**config.mk**
```make
export PLATFORM = ihp-sg13g2
export DESIGN_NAME = dual_crack_ctrl
export DESIGN_NICKNAME = d
export VERILOG_FILES = /design/src/rtl/dual_crack_pkg.sv /design/src/rtl/dual_crack_ctrl_copy.sv /design/src/rtl/dual_crack_ctrl.sv
export SDC_FILE = /design/constraint.sdc
export NUM_CORES = 1
export LEC_CHECK = 0
export ABC_AREA = 1
export BUFFER_PORTS_ARGS = -buffer_cell sg13g2_buf_2
export CORE_AREA = 25 25 197 157
export DETAILED_ROUTE_END_ITERATION = 8
export DIE_AREA = 0 0 222 182
export PLACE_DENSITY = 0.54
export SLEW_MARGIN = 15
export SYNTH_ARGS = -nofsm -noshare
export SYNTH_HDL_FRONTEND = slang
export SYNTH_SLANG_ARGS = --single-unit
```
**constraint.sdc**
```tcl
create_clock -name clk -period 3.3 [get_ports clk]
set_input_delay 0.165 -clock clk [delete_from_list [all_inputs] [get_ports clk]]
set_output_delay 0.165 -clock clk [all_outputs]
set_load 0.005 [all_outputs]
```
**src/rtl/dual_crack_pkg.sv**
```systemverilog
// Shared types and constants for the dual RC4 key-search controller.
//   KEY_W / TK_W / ADDR_W : key, test-key and plaintext address widths
//   START0 / START1 / INCR: engine key-stream setup (even / odd keys, step 2)
//   RD_WAIT               : cycles an engine read address is held before its data is sampled
package dual_crack_pkg;
  localparam int KEY_W  = 24;
  localparam int TK_W   = 25;
  localparam int ADDR_W = 8;

  localparam logic [TK_W-1:0] START0 = 25'd0;
  localparam logic [TK_W-1:0] START1 = 25'd1;
  localparam logic [TK_W-1:0] INCR   = 25'd2;

  localparam int RD_WAIT = 2;
  localparam int CNT_W   = $clog2(RD_WAIT + 1);

  typedef enum logic [2:0] {
    IDLE, RSTENG, START, GO, WAIT, LEN, CPY, DONE
  } state_t;

  typedef enum logic [1:0] {
    CP_IDLE, CP_READ, CP_WRITE
  } cp_phase_t;
endpackage

```
**src/rtl/dual_crack_ctrl_copy.sv**
```systemverilog
// Read-wait-write sequencer that moves the winning engine's length-prefixed
// plaintext into the shared pt memory.
//   start/sel    : begin a copy from engine sel (sampled on start)
//   rddata       : both engines' read data, {eng1, eng0}
//   dc_addr      : both engines' read addresses, only the selected one moves
//   pt_*         : shared memory write port
//   hdr_wr       : the length byte (pt[0]) is being written this cycle
//   done         : the final byte is being written this cycle
module crack_copy
  import dual_crack_pkg::*;
(
  input  logic                clk,
  input  logic                rst_n,
  input  logic                start,
  input  logic                sel,
  input  logic [2*ADDR_W-1:0] rddata,
  output logic [2*ADDR_W-1:0] dc_addr,
  output logic [ADDR_W-1:0]   pt_addr,
  output logic [ADDR_W-1:0]   pt_wrdata,
  output logic                pt_wren,
  output logic                hdr_wr,
  output logic                done
);
  cp_phase_t          phase_q, phase_d;
  logic               sel_q;
  logic [ADDR_W:0]    idx_q;  // one extra bit so len=255 never wraps
  logic [ADDR_W-1:0]  len_q;
  logic [ADDR_W-1:0]  data_q;
  logic [CNT_W-1:0]   cnt_q;
  logic [ADDR_W-1:0]  rd_sel;
  logic               last;

  localparam logic [CNT_W-1:0] CNT_LOAD = CNT_W'(RD_WAIT - 1);

  assign rd_sel = sel_q ? rddata[2*ADDR_W-1:ADDR_W] : rddata[ADDR_W-1:0];
  assign last   = (idx_q == {1'b0, len_q});

  always_comb begin
    phase_d = phase_q;
    unique case (phase_q)
      CP_IDLE:  if (start) phase_d = CP_READ;
      CP_READ:  if (cnt_q == '0) phase_d = CP_WRITE;
      CP_WRITE: phase_d = last ? CP_IDLE : CP_READ;
      default:  phase_d = CP_IDLE;
    endcase
  end

  always_comb begin
    dc_addr = '0;
    if (phase_q != CP_IDLE) begin
      if (sel_q) dc_addr = {idx_q[ADDR_W-1:0], {ADDR_W{1'b0}}};
      else       dc_addr = {{ADDR_W{1'b0}}, idx_q[ADDR_W-1:0]};
    end
  end

  // Write enable is also gated by rst_n so a write in flight dies with reset.
  assign pt_wren   = (phase_q == CP_WRITE) && rst_n;
  assign pt_addr   = idx_q[ADDR_W-1:0];
  assign pt_wrdata = data_q;
  assign hdr_wr    = (phase_q == CP_WRITE) && (idx_q == '0);
  assign done      = (phase_q == CP_WRITE) && last;

  always_ff @(posedge clk) begin
    if (!rst_n) begin
      phase_q <= CP_IDLE;
      sel_q   <= 1'b0;
      idx_q   <= '0;
      len_q   <= '0;
      data_q  <= '0;
      cnt_q   <= '0;
    end else begin
      phase_q <= phase_d;
      unique case (phase_q)
        CP_IDLE: if (start) begin
          sel_q <= sel;
          idx_q <= '0;
          cnt_q <= CNT_LOAD;
        end
        CP_READ: begin
          if (cnt_q == '0) begin
            data_q <= rd_sel;
            if (idx_q == '0) len_q <= rd_sel;
          end else begin
            cnt_q <= cnt_q - 1'b1;
          end
        end
        CP_WRITE: if (!last) begin
          idx_q <= idx_q + 1'b1;
          cnt_q <= CNT_LOAD;
        end
        default: ;
      endcase
    end
  end
endmodule

```
**src/rtl/dual_crack_ctrl.sv**
```systemverilog
// Control stage for two parallel RC4 key-search engines. Restarts both engines
// on an even/odd key split, takes the first success, copies the winner's
// length-prefixed plaintext into pt memory and reports the key.
//   en / rdy             : start request, accepted only while idle
//   key / key_valid      : winning key (0 unless valid)
//   eng_rst_n / eng_en   : per-engine reset (low = held) and start pulse
//   eng_start / eng_incr : constant key-stream setup
//   eng_rdy/key/kv       : engine status
//   eng_dc_addr/rddata   : engine plaintext read port
//   pt_addr/wrdata/wren  : shared pt memory write port
//
// state  | meaning
// IDLE   | rdy=1, waiting for en
// RSTENG | both engines in reset for one cycle (reload start keys)
// START  | one-cycle start pulse to both engines
// GO     | wait for both engines to leave idle
// WAIT   | wait for a success, or both exhausted
// LEN    | read and write the length byte of the winner
// CPY    | copy bytes 1..len of the winner
// DONE   | capture the winner's key
module dual_crack_ctrl
  import dual_crack_pkg::*;
(
  input  logic                clk,
  input  logic                rst_n,
  input  logic                en,
  output logic                rdy,
  output logic [KEY_W-1:0]    key,
  output logic                key_valid,
  output logic [1:0]          eng_rst_n,
  output logic [1:0]          eng_en,
  output logic [2*TK_W-1:0]   eng_start,
  output logic [TK_W-1:0]     eng_incr,
  input  logic [1:0]          eng_rdy,
  input  logic [2*KEY_W-1:0]  eng_key,
  input  logic [1:0]          eng_kv,
  output logic [2*ADDR_W-1:0] eng_dc_addr,
  input  logic [2*ADDR_W-1:0] eng_dc_rddata,
  output logic [ADDR_W-1:0]   pt_addr,
  output logic [ADDR_W-1:0]   pt_wrdata,
  output logic                pt_wren
);
  state_t     state_q, state_d;
  logic       win_q;
  logic [1:0] hold_q;  // bit i set: engine i is the loser and stays in reset
  logic       win_found, win_idx;
  logic       cp_start, cp_hdr, cp_done;
  logic [1:0] eng_rst_int;

  assign eng_start = {START1, START0};
  assign eng_incr  = INCR;

  // Engine 0 is checked first, so it wins a same-cycle tie.
  always_comb begin
    win_found = 1'b0;
    win_idx   = 1'b0;
    if (eng_rdy[0] && eng_kv[0]) begin
      win_found = 1'b1;
    end else if (eng_rdy[1] && eng_kv[1]) begin
      win_found = 1'b1;
      win_idx   = 1'b1;
    end
  end

  always_comb begin
    state_d  = state_q;
    cp_start = 1'b0;
    unique case (state_q)
      IDLE:   if (en) state_d = RSTENG;
      RSTENG: state_d = START;
      START:  state_d = GO;
      GO:     if (eng_rdy == 2'b00) state_d = WAIT;
      WAIT: begin
        if (win_found) begin
          cp_start = 1'b1;
          state_d  = LEN;
        end else if (eng_rdy == 2'b11) begin
          state_d = IDLE;
        end
      end
      LEN: begin
        if (cp_done)     state_d = DONE;
        else if (cp_hdr) state_d = CPY;
      end
      CPY:    if (cp_done) state_d = DONE;
      DONE:   state_d = IDLE;
      default: state_d = IDLE;
    endcase
  end

  assign rdy         = (state_q == IDLE);
  assign eng_en      = (state_q == START) ? 2'b11 : 2'b00;
  assign eng_rst_int = (state_q == RSTENG) ? 2'b00 : ~hold_q;
  // rst_n feeds straight through so engines reset together with this block.
  assign eng_rst_n   = {2{rst_n}} & eng_rst_int;

  always_ff @(posedge clk) begin
    if (!rst_n) begin
      state_q   <= IDLE;
      win_q     <= 1'b0;
      hold_q    <= 2'b00;
      key       <= '0;
      key_valid <= 1'b0;
    end else begin
      state_q <= state_d;
      if (state_q == IDLE && en) begin
        key       <= '0;
        key_valid <= 1'b0;
      end
      if (state_q == RSTENG) hold_q <= 2'b00;
      if (cp_start) begin
        win_q  <= win_idx;
        hold_q <= win_idx ? 2'b01 : 2'b10;
      end
      if (state_q == DONE) begin
        key       <= win_q ? eng_key[2*KEY_W-1:KEY_W] : eng_key[KEY_W-1:0];
        key_valid <= 1'b1;
      end
    end
  end

  crack_copy u_copy (
    .clk       (clk),
    .rst_n     (rst_n),
    .start     (cp_start),
    .sel       (win_idx),
    .rddata    (eng_dc_rddata),
    .dc_addr   (eng_dc_addr),
    .pt_addr   (pt_addr),
    .pt_wrdata (pt_wrdata),
    .pt_wren   (pt_wren),
    .hdr_wr    (cp_hdr),
    .done      (cp_done)
  );
endmodule
```
==> results.md <==
* Outcome: complete, but fails checks
* Failing checks: fanout limit
* Total negative slack at 0 ps
* Largest family of logic cells by synthesized area: simple AND/OR/NAND/NOR gates
* Slew HR at 88.23%
* Drt pass-1 iters at 4
* Tapcells at 0
* Mapped Cells at 548
* Die Y at 182 um
* Worst setup SP type: flop
* Resized cells post-CTS at 0
* PortBufs at roughly 130
* Worst Setup SP: u_copy.idx_q[6]
* Post-synthesis xor/xnor area fraction at 1.043%
* ANT cells at 0
* Area grow syn2layout at 34.27%
* Metal4 Use GR at 0%
* Final Wtd Congestion at 0.5746
* WP data arrival at 1620 ps
* Final Critical Period at 1448 ps
* Tot GR Track Use at 6.243%
* Largest cells by area after synthesis: dfrbpq_1 (43%), buf_1 (11%), a21oi_1 (10%)
* Worst setup path end: u_copy.idx_q[6]
* Final Cycle Share at a little over two fifths
* Crit-path max cell delay at approximately 270 ps
* Total Die Area at slightly above 0.04 mm^2
* Total number of vias at approximately 3,600
* Metal2 usage at 14.54%
* Worst-path cell chain: inv_8, nand2_1, nand3_1, nor2_2, nand3_1, nand2_2, buf_1, inv_1, a21oi_2, nor2b_2
* PD cells at between 200 and 300 mW/mm^2
* RSZ-0062 raised after global routing: false
* GRT Max-Usage Layer: Metal2
* Via-per-instance ratio at 4.684
* Worst R2R Start: u_copy.idx_q[6]
* Wire length of the first global-routing pass at 27,750 um
* Yosys top cell by area: dfrbpq_1
* Remaining DRCs at 0
* Worst path required time at 3470 ps
* DP HPWL at roughly 17,000 um
* Post-synthesis register bit count at 61
* Synthesized area per cell at around 13 um^2
* Final nets at ~830
* Ports at 209
* Peak Freq at ~700 MHz
* DRT antenna net count at 0
* Core Region at about 0.022 mm^2
* Lkg Pwr at 0.8323 uW
* TritonCTS Buffers at 17
* Largest net degree at the start of global routing at 17
* Yosys top cell area share at 42.96%
* Max-fanout violation count at 1
* Share of cells above drive strength 1 at 23.19%
* Die Width at roughly 220 um
* Overall Power at 2497 uW
* Post-DR wirelength/cell at 25.09 um
* Routed WL at 19,040 um
* Initial DRC Count at roughly 120
* Crit path top cell by count: nand3_1
* Ys Warns at 1
* Final hold vios at 0
* Starting density of the core at about a third
* H-tree lvl count at 4
* Worst reg-to-reg setup slack at 1850 ps
* Final setup vio count at 0
* Metal3 Resource Use GR at between 10% and 20%
* Cells on worst reg2reg path at 10
* Maximum buffer depth of the clock tree at 2
* Clock slew at reported path FFs at 30 ps
* CP max stage cell: dfrbpq_1
* Clock Skew at 7.629 ps
* Number of global-route vias before repair at 3,828
* Max_cap viols at 0
* Worst-path maximum fanout at 7
* CTS tree: done
* Slew Viols, Final at 0
* Worst skew pair latency at between 200 and 300 ps
* Postcts setup bufs at 0
* Row count at 34
* Complex-gate fraction of the synthesized area at 14.97%
* Post-synthesis simple-gate area fraction at 24.67%
* Initial antenna violation count at 0
* Mux cell area share after synthesis at 0%
* Worst Hold Class: in2reg
* CTS Root Cell: buf_8
* Distinct cells, synth at 28
* Syn Std Cell Area at 0.006956 mm^2
* Worst setup EP type: flop
* FF-to-FF End: u_copy.idx_q[6]
* CP Class: reg2reg
* Remaining Overflow, GRT at 0
* Slew @ Worst Pin at 295.2 ps
* Register area share after synthesis at 42.96%
* Peak supply drop at 12.77 mV
* Hold_buf cts at 0
* CTS Sinks at 61
==> sequential cells by signal (all words and copies together) (netlist names) <==
signal	flops
win_q	1
key_valid	1
u_copy.idx_q	9
key	24
state_q	3
hold_q	2
u_copy.sel_q	1
u_copy.phase_q	2
u_copy.pt_wrdata	8
u_copy.len_q	8
u_copy.cnt_q	2
==> metal layers <==
metal | part of all wire, % | vias up | wire (um)
Metal4 | 0.49 | 0 | 94
Metal3 | 46 | 21 | 8736
Metal1 | - | 1977 | -
Metal2 | 54 | 1557 | 10210
Metal5 | 0 | - | 0
==> metrics by stage <==
step	cell area (um^2)	instances	utilization (%)	hold slack (ps)	setup WS (ps)
finish	9341	759	42.41	116.1	1852
global route	9341	759	42.41	111.9	1732
CTS	9341	759	42.41	92.93	1850
detailed placement	8575	739	38.94	283.5	1896
global placement	8575	739	38.94	275.2	1963
floorplan	7929	682	-	268.1	2206
==> Yosys cell counts <==
library cell,instances
nand4_1,2
and2_1,1
xor2_1,2
tielo,1
inv_1,54
buf_4,1
a21oi_2,3
buf_1,102
dfrbpq_1,61
nand2_2,6
nor3_2,2
nor2b_1,26
inv_8,1
o21ai_1,31
buf_2,1
nor2_1,47
nor3_1,14
nand3_1,11
tiehi,1
nand2b_2,1
nor2_2,5
nand2b_1,33
nor2b_2,3
a21oi_1,79
inv_2,2
inv_4,3
xnor2_1,3
nand2_1,52
==> logic make-up (layout without fill, tap and decap cells) <==
family / count (synthesis) / in the layout
buf+inv: 164 / 241
other cells: 2 / 136
xor+xnor: 5 / 5
flops: 61 / 61
simple gates: 203 / 203
compound gates: 113 / 113
==> how the worst min path moves through the flow <==
stage	start	endpoint	slack, ps	depth (start not counted)
2_1_floorplan	rst_n	u_copy.idx_q[8]	270	2
3_3_place_gp	u_copy.pt_wrdata[3]	u_copy.pt_wrdata[3]	280	2
3_5_place_dp	u_copy.pt_wrdata[5]	u_copy.pt_wrdata[5]	280	2
4_1_cts	eng_kv[1]	u_copy.sel_q	90	3
5_1_grt	eng_kv[1]	u_copy.sel_q	110	3
6_report	eng_kv[1]	u_copy.sel_q	120	3
==> cells in the final DEF (no fill, tap or decap), types with 5 or more instances in the layout <==
master    instances
a21oi_1          79
buf_1            28
buf_16           16
buf_2           133
dfrbpq_1         61
inv_1            57
nand2_1          52
nand2_2           6
nand2b_1         33
nand3_1          11
nor2_1           47
nor2_2            5
nor2b_1          26
nor3_1           14
o21ai_1          31
tiehi            63
tielo            73
==> report_power, final <==
group	switching, uW	internal (uW)
clock network	271	726
registers	32.2	1080
logic	237	153
==> worst max-delay path, delay by kind of cell, from the launching register on <==
family / cells / cell delay [ps]
buffers and inverters: 3 / 340
AND/OR/NAND/NOR: 6 / 640
AO/OA/AOI/OAI: 1 / 80
flip-flops: 1 / 270
==> area by class of cell <==
cell class	count	area [um^2]
clock inverters	3	16.33
tie cells	136	987.0
fillers	1428	12680
flip-flops and latches	61	2988
inverters	60	359.3
repair buffers	161	1410
multi-input cells	321	2830
clock buffers	17	749.3
Note: power is estimated with default switching activity, not from simulation.
